<file path="config.mk">
export PLATFORM = asap7
export DESIGN_NAME = mux_scan_sampler_flat
export DESIGN_NICKNAME = d
export VERILOG_FILES = /design/src/rtl/mux_scan_sampler_if.sv /design/src/rtl/mux_scan_sampler.sv /design/src/flat_wrapper.sv
export SDC_FILE = /design/constraint.sdc
export NUM_CORES = 1
export LEC_CHECK = 0
export ABC_AREA = 1
export BUFFER_PORTS_ARGS = -buffer_cell BUFx2_ASAP7_75t_R
export CORE_MARGIN = 1.2
export CORE_UTILIZATION = 55
export CORNER = BC
export DETAILED_ROUTE_END_ITERATION = 8
export GPL_ROUTABILITY_DRIVEN = 0
export MAX_ROUTING_LAYER = M5
export PLACE_DENSITY = 0.83
export SLEW_MARGIN = 15
export SYNTH_ARGS = -nofsm -noshare
export SYNTH_HDL_FRONTEND = slang
export SYNTH_SLANG_ARGS = --single-unit
</file>
<file path="constraint.sdc">
# times in ps, capacitances in fF
create_clock -name clk -period 230 [get_ports clk]
set_clock_uncertainty 15 [all_clocks]
set_input_delay 11.5 -clock clk [delete_from_list [all_inputs] [get_ports clk]]
set_output_delay 11.5 -clock clk [all_outputs]
set_load 1 [all_outputs]
</file>
<file path="src/rtl/mux_scan_sampler_if.sv">
// Bundle of the signals between mux_scan_sampler and its environment.
// The sampler side (master) generates sel and reports results.
// The environment side (slave) supplies the start request and the external mux output bit.
//
// Handshake: there is no backpressure on the result.
//   - valid is a one-cycle pulse that marks a new data_out word.
//   - start is a level that the sampler looks at only while idle.
//   - busy reports that a scan is in progress; start seen while busy is dropped.
interface mux_scan_sampler_if #(
    parameter int N_CH  = 4,
    parameter int SEL_W = 2
);
    logic             start;
    logic             mux_out;
    logic [SEL_W-1:0] sel;
    logic             busy;
    logic [N_CH-1:0]  data_out;
    logic             valid;

    // Sampler side.
    modport master (
        input  start,
        input  mux_out,
        output sel,
        output busy,
        output data_out,
        output valid
    );

    // Environment side: request source and external mux.
    modport slave (
        output start,
        output mux_out,
        input  sel,
        input  busy,
        input  data_out,
        input  valid
    );
endinterface

</file>
<file path="src/rtl/mux_scan_sampler.sv">
// mux_scan_sampler: steps an external N_CH:1 mux through all channels.
// Each channel is held for DWELL cycles.
// At the end of each dwell the mux output bit is captured into a shadow word.
// After the last channel the completed word is published on data_out with a one-cycle valid pulse.
//
// Optional build macro SCAN_AUTORUN_EN:
//   - The block runs free and ignores start.
//   - A scan follows the previous one back to back.
//   - busy stays high after the first scan has begun.
// Without the macro, a scan is launched by start while idle.
//
// Every output is a flop, so there is no combinational path from any input to any output.
// state_dbg exposes the FSM state (0 = IDLE, 1 = SCAN).
module mux_scan_sampler #(
    parameter int N_CH  = 4,
    parameter int SEL_W = 2,
    parameter int DWELL = 2,
    parameter int CNT_W = 2
) (
    input  logic                  clk,
    input  logic                  rst_n,
    mux_scan_sampler_if.master    bus,
    output logic                  state_dbg
);

    typedef enum logic {
        IDLE = 1'b0,
        SCAN = 1'b1
    } state_t;

    localparam logic [CNT_W-1:0] CNT_LAST = CNT_W'(DWELL - 1);
    localparam logic [SEL_W-1:0] SEL_LAST = SEL_W'(N_CH - 1);

    state_t          state;
    logic [CNT_W-1:0] cnt;
    // Holds the partial scan.
    // It only reaches data_out when the last channel has been captured.
    logic [N_CH-1:0]  shadow;

    assign state_dbg = state;

    // Sequencer.
    // In SCAN, the channel in sel is held until its dwell expires.
    // The mux bit present before that edge is captured.
    // Then sel advances, or the scan closes on the last channel.
    always_ff @(posedge clk or negedge rst_n) begin
        if (!rst_n) begin
            state        <= IDLE;
            cnt          <= '0;
            shadow       <= '0;
            bus.sel      <= '0;
            bus.busy     <= 1'b0;
            bus.data_out <= '0;
            bus.valid    <= 1'b0;
        end else begin
            // valid is a pulse: cleared on every edge unless a scan completes below.
            bus.valid <= 1'b0;
            case (state)
                IDLE: begin
                    bus.sel <= '0;
                    cnt     <= '0;
`ifdef SCAN_AUTORUN_EN
                    // Free-running: IDLE lasts exactly one cycle after reset.
                    state    <= SCAN;
                    bus.busy <= 1'b1;
`else
                    if (bus.start) begin
                        state    <= SCAN;
                        bus.busy <= 1'b1;
                    end
`endif
                end
                SCAN: begin
                    if (cnt != CNT_LAST) begin
                        cnt <= cnt + CNT_W'(1);
                    end else begin
                        // Dwell expired: the mux path for channel sel has settled.
                        shadow[bus.sel] <= bus.mux_out;
                        cnt             <= '0;
                        if (bus.sel != SEL_LAST) begin
                            bus.sel <= bus.sel + SEL_W'(1);
                        end else begin
                            // The last channel goes straight to data_out alongside the shadow bits.
                            bus.data_out <= {bus.mux_out, shadow[N_CH-2:0]};
                            bus.valid    <= 1'b1;
                            bus.sel      <= '0;
`ifdef SCAN_AUTORUN_EN
                            // Re-enter SCAN directly; busy never drops.
                            state    <= SCAN;
                            bus.busy <= 1'b1;
`else
                            state    <= IDLE;
                            bus.busy <= 1'b0;
`endif
                        end
                    end
                end
                default: begin
                    state    <= IDLE;
                    bus.busy <= 1'b0;
                    bus.sel  <= '0;
                    cnt      <= '0;
                end
            endcase
        end
    end

endmodule
</file>
<file path="src/flat_wrapper.sv">
// flat-port wrapper written by rule: the top's interface ports become plain ports
module mux_scan_sampler_flat 
#(
    parameter int N_CH  = 4,
    parameter int SEL_W = 2,
    parameter int DWELL = 2,
    parameter int CNT_W = 2
)
  (clk, rst_n, state_dbg, bus_start, bus_mux_out, bus_sel, bus_busy, bus_data_out, bus_valid);
  mux_scan_sampler_if #(.N_CH(N_CH), .SEL_W(SEL_W)) bus_i ();
  input  logic clk;
  input  logic rst_n;
  output logic state_dbg;
  input wire logic [$bits(bus_i.start)-1:0] bus_start;
  input wire logic [$bits(bus_i.mux_out)-1:0] bus_mux_out;
  output wire logic [$bits(bus_i.sel)-1:0] bus_sel;
  output wire logic [$bits(bus_i.busy)-1:0] bus_busy;
  output wire logic [$bits(bus_i.data_out)-1:0] bus_data_out;
  output wire logic [$bits(bus_i.valid)-1:0] bus_valid;
  assign bus_i.start = bus_start;
  assign bus_i.mux_out = bus_mux_out;
  assign bus_sel = bus_i.sel;
  assign bus_busy = bus_i.busy;
  assign bus_data_out = bus_i.data_out;
  assign bus_valid = bus_i.valid;
  mux_scan_sampler #(.N_CH(N_CH), .SEL_W(SEL_W), .DWELL(DWELL), .CNT_W(CNT_W)) u_core (.clk(clk), .rst_n(rst_n), .bus(bus_i), .state_dbg(state_dbg));
endmodule
</file>
==> reports/metrics.csv, run 1 <==
stage,metric,value,unit
hold_path,min-delay worst type,in -> reg,
critical_path,crit path from,u_core.state_dbg,
clock_network,H-tree levels,1,
route,drt pass-1 iters,2,
timing,clock period minus worst slack,172,ps
route,DR WL/cell,1.09,um
critical_path,Worst path slowest cell,DFFASRHQNx1,
die,Starting Density,58.9,%
clock_network,TritonCTS clock tree,built,
critical_path,startpoint types,register,
synth,synth warn,1,
flow_run,total of max-cap violations,0,
critical_path,CP Max Fanout,9,
clock_network,Worst-Skew Late Latency,30,ps
clock_network,root buf cell,BUFx2,
timing,Tcrit/Tclk final,74.9,%
clock_network,CTS resizes,0,
critical_path,crit-path leading delay family,flip-flops,
timing,"Hold Violations, Final",0,
run_status,status,completed,
grt,vias in the first global route,646,
timing,Slew Limit Fails,0,
power_and_ir_drop,Design Power,505,uW
route,Via density,4.76,
placed_design,HPWL after DPL,120,um
synth,"Cell Area, Synth",11.5,sq um
timing,setup violators final,0,
cells_and_area,final net count,112,
timing,final hold slack,0.866,ps
synth,post-synth cell types,20,
timing,setup_tns,0,ps
route,M2 WL,60,um
timing,FMAX,5810,MHz
clock_network,number of CTS-inserted buffers,3,
power_and_ir_drop,Power Dens Cells,35900,nW/um^2
synth,Yosys reg bits,14,
route,1st-iter DRT viols,21,
timing,Worst Tran Pin Value,87.5,ps
die,chip width,6.98,um
synth,Post-Syn Instances,75,
power_and_ir_drop,Worst IR Drop VDD,9.37,mV
route,M3 wire length,76,um
cells_and_area,share of layout cells above drive strength 1,27.4,%
critical_path,Crit Reg-Reg Startpoint,u_core.state_dbg,
die,die footprint,48.7,sq um
grt,first-pass GRT wire length,281,um
route,final wirelength,151,um
clock_network,clk slew on worst S/H paths,17,ps
clock_network,Num Clock Sinks,14,
critical_path,critical path type,reg -> reg,
die,Core ar.,19.6,sq um
route,# DRC,0,
synth,Syn Area/Cell,0.154,sq um
route,Antenna Nets Post-Route,0,
die,I/O Pins,13,
grt,Total GRT Usage,5.82,%
critical_path,Crit. End Element,register,
critical_path,CP max stage delay,77,ps
hold_path,worst hold start,bus_mux_out,
grt,largest net degree at the start of global routing,15,
critical_path,CP Buf/Inv Count,1,
placed_design,IO Port Bufs,12,
grt,GR Overflow Total,0,
clock_network,Longest Clk Path Bufs,2,
critical_path,crit path DAT,176,ps
route,M4 wire length,9,um
timing,RSZ-0062 raised after global routing,false,
cells_and_area,Antenna Cells,0,
power_and_ir_drop,P_leak,6.12,nW
critical_path,worst-path cell chain,"INVx8, NAND3x2, NOR2x2, AOI21x1",
route,routed vias,657,
cells_and_area,# fillers,121,
timing,slew margin rel.,72.7,%
cells_and_area,area grow syn2layout,22.1,%
synth,"Seq/Total Area, Yosys",46.0,%
die,row count,16,
critical_path,Critical Path RT,233,ps
die,die height,6.98,um
state kept, by name (all words and copies together), names as in the netlist:
signal,cells
u_core.shadow,3
u_core.bus.sel,2
u_core.state_dbg,1
u_core.bus.busy,1
u_core.bus.data_out,4
u_core.cnt,2
u_core.bus.valid,1
layout by cell type, fill, tap and decap left out:
cell	count
BUFx2	21
INVx1	15
DFFASRHQNx1	14
TIEHIx1	14
NAND2x1	11
OAI21x1	8
NAND3x1	7
NOR2x1	3
INVx2	2
NOR2x2	2
AOI21x1	2
INVx8	1
INVx3	1
NAND3x2	1
AND3x1	1
NOR3x2	1
AO21x1	1
OAI22x1	1
cell usage after synthesis (all sizes together):
cell type | instances | area share, %
NOR3 | 1 | 2.5
OAI22 | 1 | 1.3
NAND2 | 11 | 8.3
AND3 | 1 | 0.76
BUF | 3 | 4.2
TIEHI | 1 | 0.38
AOI21 | 2 | 2.0
INV | 19 | 8.6
NAND3 | 8 | 12
AO21 | 1 | 0.76
DFFASRHQN | 14 | 46
OAI21 | 8 | 8.1
NOR2 | 5 | 4.8
report_power, final:
part           internal (mW)  total, mW  switching [mW]
combinational         0.0998      0.265           0.165
sequential             0.148      0.196          0.0479
clock                 0.0177     0.0445          0.0268
final cells by class:
class / count / area [sq um] / share of cell area [%]
inverter: 19 / 0.991 / 7.04
timing repair buffer: 18 / 1.31 / 9.32
clock buffer: 3 / 0.219 / 1.55
sequential: 14 / 5.31 / 37.7
multi-input combinational: 38 / 4.71 / 33.4
tap: 32 / 0.933 / 6.63
tie: 14 / 0.612 / 4.35
worst reg2reg max path: stages (launching register included):
cell	delay, ps
DFFASRHQNx1	77
INVx8	14
NAND3x2	26
NOR2x2	17
AOI21x1	12
timing repair:
action / CTS / global route
setup buffers: 0 / 0
hold buffers: 6 / 0
endpoints found under the hold margin: 20 / 0
final timing paths:
path	end	slack [ps]	cells past startpoint
setup / recovery	u_core.bus.busy	58	4
hold / removal	u_core.bus.data_out[3]	0.9	4
setup reg to reg	u_core.bus.busy	58	4
hold reg to reg	u_core.bus.busy	26	1
max in group asynchronous	u_core.shadow[2]	186	4
min in group asynchronous	u_core.bus.valid	3	4
cell families (layout without fill, tap and decap cells):
family | after synthesis | count (layout) | share of synthesized area, %
simple gates | 26 | 26 | 28.7
buf+inv | 22 | 40 | 12.8
flops | 14 | 14 | 46.0
compound gates | 12 | 12 | 12.1
other cells | 1 | 14 | 0.379
per-layer routing:
| layer | GRT usage, % | share of wire [%] | vias to the layer above |
|---|---|---|---|
| M7 | - | 0 | - |
| M4 | 1.27 | 6.0 | 7 |
| M6 | - | 0 | 0 |
| M2 | 10.3 | 40 | 354 |
| M5 | 2.18 | 4.0 | 0 |
| M3 | 8.17 | 50 | 25 |
| M1 | - | - | 271 |
stage by stage:
| step | util, % | instance area, sq um | std cells | setup WS (ps) |
|---|---|---|---|---|
| 2_1_floorplan | - | 12.1 | 88 | 77.3 |
| 3_3_place_gp | 68.5 | 13.4 | 129 | 62.1 |
| 3_5_place_dp | 68.5 | 13.4 | 129 | 60.2 |
| 4_1_cts | 71.9 | 14.1 | 138 | 58.7 |
| 5_1_grt | 71.9 | 14.1 | 138 | 52.2 |
| 6_report | 71.9 | 14.1 | 138 | 57.8 |
No activity file was read; power rests on OpenSTA's default activity.
==> inputs of run 2 (changes only) <==
==> constraint.sdc (replaced) <==
# times in ps, capacitances in fF
create_clock -name clk -period 160 [get_ports clk]
set_clock_uncertainty 15 [all_clocks]
set_input_delay 8 -clock clk [delete_from_list [all_inputs] [get_ports clk]]
set_output_delay 8 -clock clk [all_outputs]
set_load 1 [all_outputs]
==> run 2 against run 1 <==
Setup slack got worse by 50 ps; final area increased by 5.6%; register-to-register slack got worse by 50 ps; combinational power increased by 71%; die area unchanged; flip-flop and latch count unchanged; hold slack improved by 8.0 ps; sequential share of layout area decreased by 2.0 points; power increased by 51%; clock power increased by 44%; sequential power increased by 26%; cell count increased by 6.5%; largest power group unchanged.
==> reports/metrics.csv, run 2 (synthesized netlist as in run 1, its figures left out) <==
stage,metric,value,unit,change
route,DR WL/cell,1.14,um,+3.8%
cells_and_area,"commonest non-fill, non-tap cells in the layout","25 x BUFx2, 15 x INVx1, 14 x DFFASRHQNx1, 14 x TIEHIx1, 11 x NAND2x1",,
die,die footprint,48.7,sq um,unchanged
flow_run,total of max-cap violations,0,,unchanged
placed_design,Placement Setup Slack,9.63,ps,-50.6 ps
cells_and_area,Largest register FFs,4,,unchanged
die,I/O Pins,13,,unchanged
critical_path,Crit. End Element,register,,
placed_design,IO Port Bufs,12,,unchanged
die,row count,16,,unchanged
route,1st-iter DRT viols,13,,-38%
cells_and_area,final net count,121,,+8.0%
clock_network,Worst-Skew Late Latency,30,ps,about the same
timing,clock period minus worst slack,152,ps,-20.0 ps
cells_and_area,biggest regs,"u_core.bus.data_out (4), u_core.shadow (3)",,
critical_path,CP Buf/Inv Count,2,,+1
critical_path,CP max stage delay,44,ps,-34 ps
clock_network,H-tree levels,1,,unchanged
placed_design,HPWL after DPL,122,um,+1.7%
critical_path,startpoint types,register,,
cells_and_area,# fillers,99,,-18%
clock_network,TritonCTS clock tree,built,,
clock_network,number of CTS-inserted buffers,3,,unchanged
critical_path,crit-path leading delay family,flip-flops,,
grt,GR Overflow Total,0,,unchanged
critical_path,Critical Path RT,163,ps,-70 ps
critical_path,critical path type,reg -> reg,,
die,Core ar.,19.6,sq um,unchanged
grt,Total GRT Usage,6.42,%,+0.60 points
critical_path,crit path DAT,156,ps,-20 ps
run_status,status,completed,,
timing,FMAX,6570,MHz,+13%
placed_design,placed cell areas,13.9,sq um,+3.7%
clock_network,Longest Clk Path Bufs,2,,unchanged
route,final wirelength,167,um,+11%
clock_network,Num Clock Sinks,14,,unchanged
cells_and_area,fin area,14.9,sq um,+5.6%
timing,RSZ-0062 raised after global routing,false,,
route,# DRC,0,,unchanged
timing,PnR worst setup slack,7.82,ps,-50.0 ps
hold_path,min-delay worst type,in -> reg,,
route,drt pass-1 iters,2,,unchanged
cells_and_area,area grow syn2layout,28.9,%,
route,M3 wire length,84,um,+11%
critical_path,Worst path slowest cell,DFFASRHQNx1,,
cells_and_area,Antenna Cells,0,,unchanged
route,Via density,4.71,,-0.98%
critical_path,CP Max Fanout,9,,unchanged
power_and_ir_drop,P_leak,6.76,nW,+10%
route,Antenna Nets Post-Route,0,,unchanged
cells_and_area,multi-input combinational cell area,4.71,sq um,unchanged
cells_and_area,share of layout cells above drive strength 1,33.0,%,+5.7 points
placed_design,Placed Cells,134,,+3.9%
timing,Worst Tran Pin Value,52.9,ps,-34.6 ps
timing,setup_tns,0,ps,unchanged
power_and_ir_drop,Design Power,764,uW,+51%
cells_and_area,Biggest register,u_core.bus.data_out,,
grt,vias in the first global route,693,,+7.3%
clock_network,clk slew on worst S/H paths,17,ps,about the same
cells_and_area,Reg area,5.31,sq um,unchanged
die,Starting Density,58.9,%,unchanged
grt,first-pass GRT wire length,302,um,+7.5%
cells_and_area,"most common cell after layout, fill and taps aside",BUFx2,,
timing,setup violators final,0,,unchanged
power_and_ir_drop,Power Dens Cells,51400,nW/um^2,+43%
route,M2 WL,58,um,-3.3%
timing,"Hold Violations, Final",0,,unchanged
die,die height,6.98,um,unchanged
route,M4 wire length,12,um,+33%
grt,largest net degree at the start of global routing,15,,unchanged
timing,Slew Limit Fails,0,,unchanged
cells_and_area,Post-Layout Cell Count,147,,+6.5%
power_and_ir_drop,Worst IR Drop VDD,15.6,mV,+67%
clock_network,Post CTS Setup Buffer Count,0,,unchanged
timing,slew margin rel.,83.5,%,+11 points
critical_path,worst-path cell chain,"BUFx6f, INVx8, NAND3x2, NOR2x2, AOI21x1",,
clock_network,root buf cell,BUFx2,,
timing,Tcrit/Tclk final,95.1,%,+20 points
route,routed vias,693,,+5.5%
die,chip width,6.98,um,unchanged
## run 2: changes by cell type in the layout (fill, tap and decap cells not counted), sizes merged
cell	previous run	this run
BUF	21	30
## run 2: final cells by class
| type | count | share of cell area, % |
|---|---|---|
| Clock buffer | 3 | 1.47 |
| Inverter | 19 | 6.67 |
| Multi-Input combinational cell | 38 | 31.7 |
| Sequential cell | 14 | 35.7 |
| Tap cell | 32 | 6.27 |
| Timing Repair Buffer | 27 | 14.1 |
| Tie cell | 14 | 4.12 |
## run 2: where the power goes
group          internal, mW  switching (mW)
registers             0.213          0.0336
clock network        0.0254          0.0386
logic                 0.172           0.282
## run 2: worst paths after layout
check | startpoint | endpoint | slack (ps) | cells after the start
worst min register to register | u_core.bus.busy | u_core.bus.busy | 26 | 1
min in group asynchronous | rst_n | u_core.bus.valid | 11 | 5
worst max register to register | u_core.state_dbg | u_core.bus.busy | 8 | 5
worst max-delay path | u_core.state_dbg | u_core.bus.busy | 8 | 5
max in group asynchronous | rst_n | u_core.bus.sel[1] | 108 | 5
worst min-delay path | bus_mux_out | u_core.bus.data_out[3] | 9 | 5
## run 2: worst min-delay path, stage by stage
cell     delay [ps]
BUFx2            10
BUFx2            12
BUFx2            18
NAND3x1          12
NAND2x1           6
## run 2: metal layers
layer | share of wire [%] | up-vias | GRT usage (%)
M1 | - | 289 | -
M2 | 35 | 363 | 9.94
M3 | 50 | 31 | 9.71
M4 | 7.2 | 10 | 1.19
M5 | 6.6 | 0 | 3.31
M6 | 0 | 0 | -
M7 | 0 | - | -
## run 2: timing repair
action,CTS,global route
endpoints found under the setup margin,0,0
hold buffers,10,0
resized for setup,0,0
hold endpoints to repair,20,0
## run 2: per-stage QoR
step	hold slack, ps	utilization (%)
6_report	8.87	75.9
5_1_grt	10.1	75.9
4_1_cts	8.74	75.9
3_5_place_dp	-2.48	71.1
3_3_place_gp	-2.50	71.1
2_1_floorplan	-23.9	-
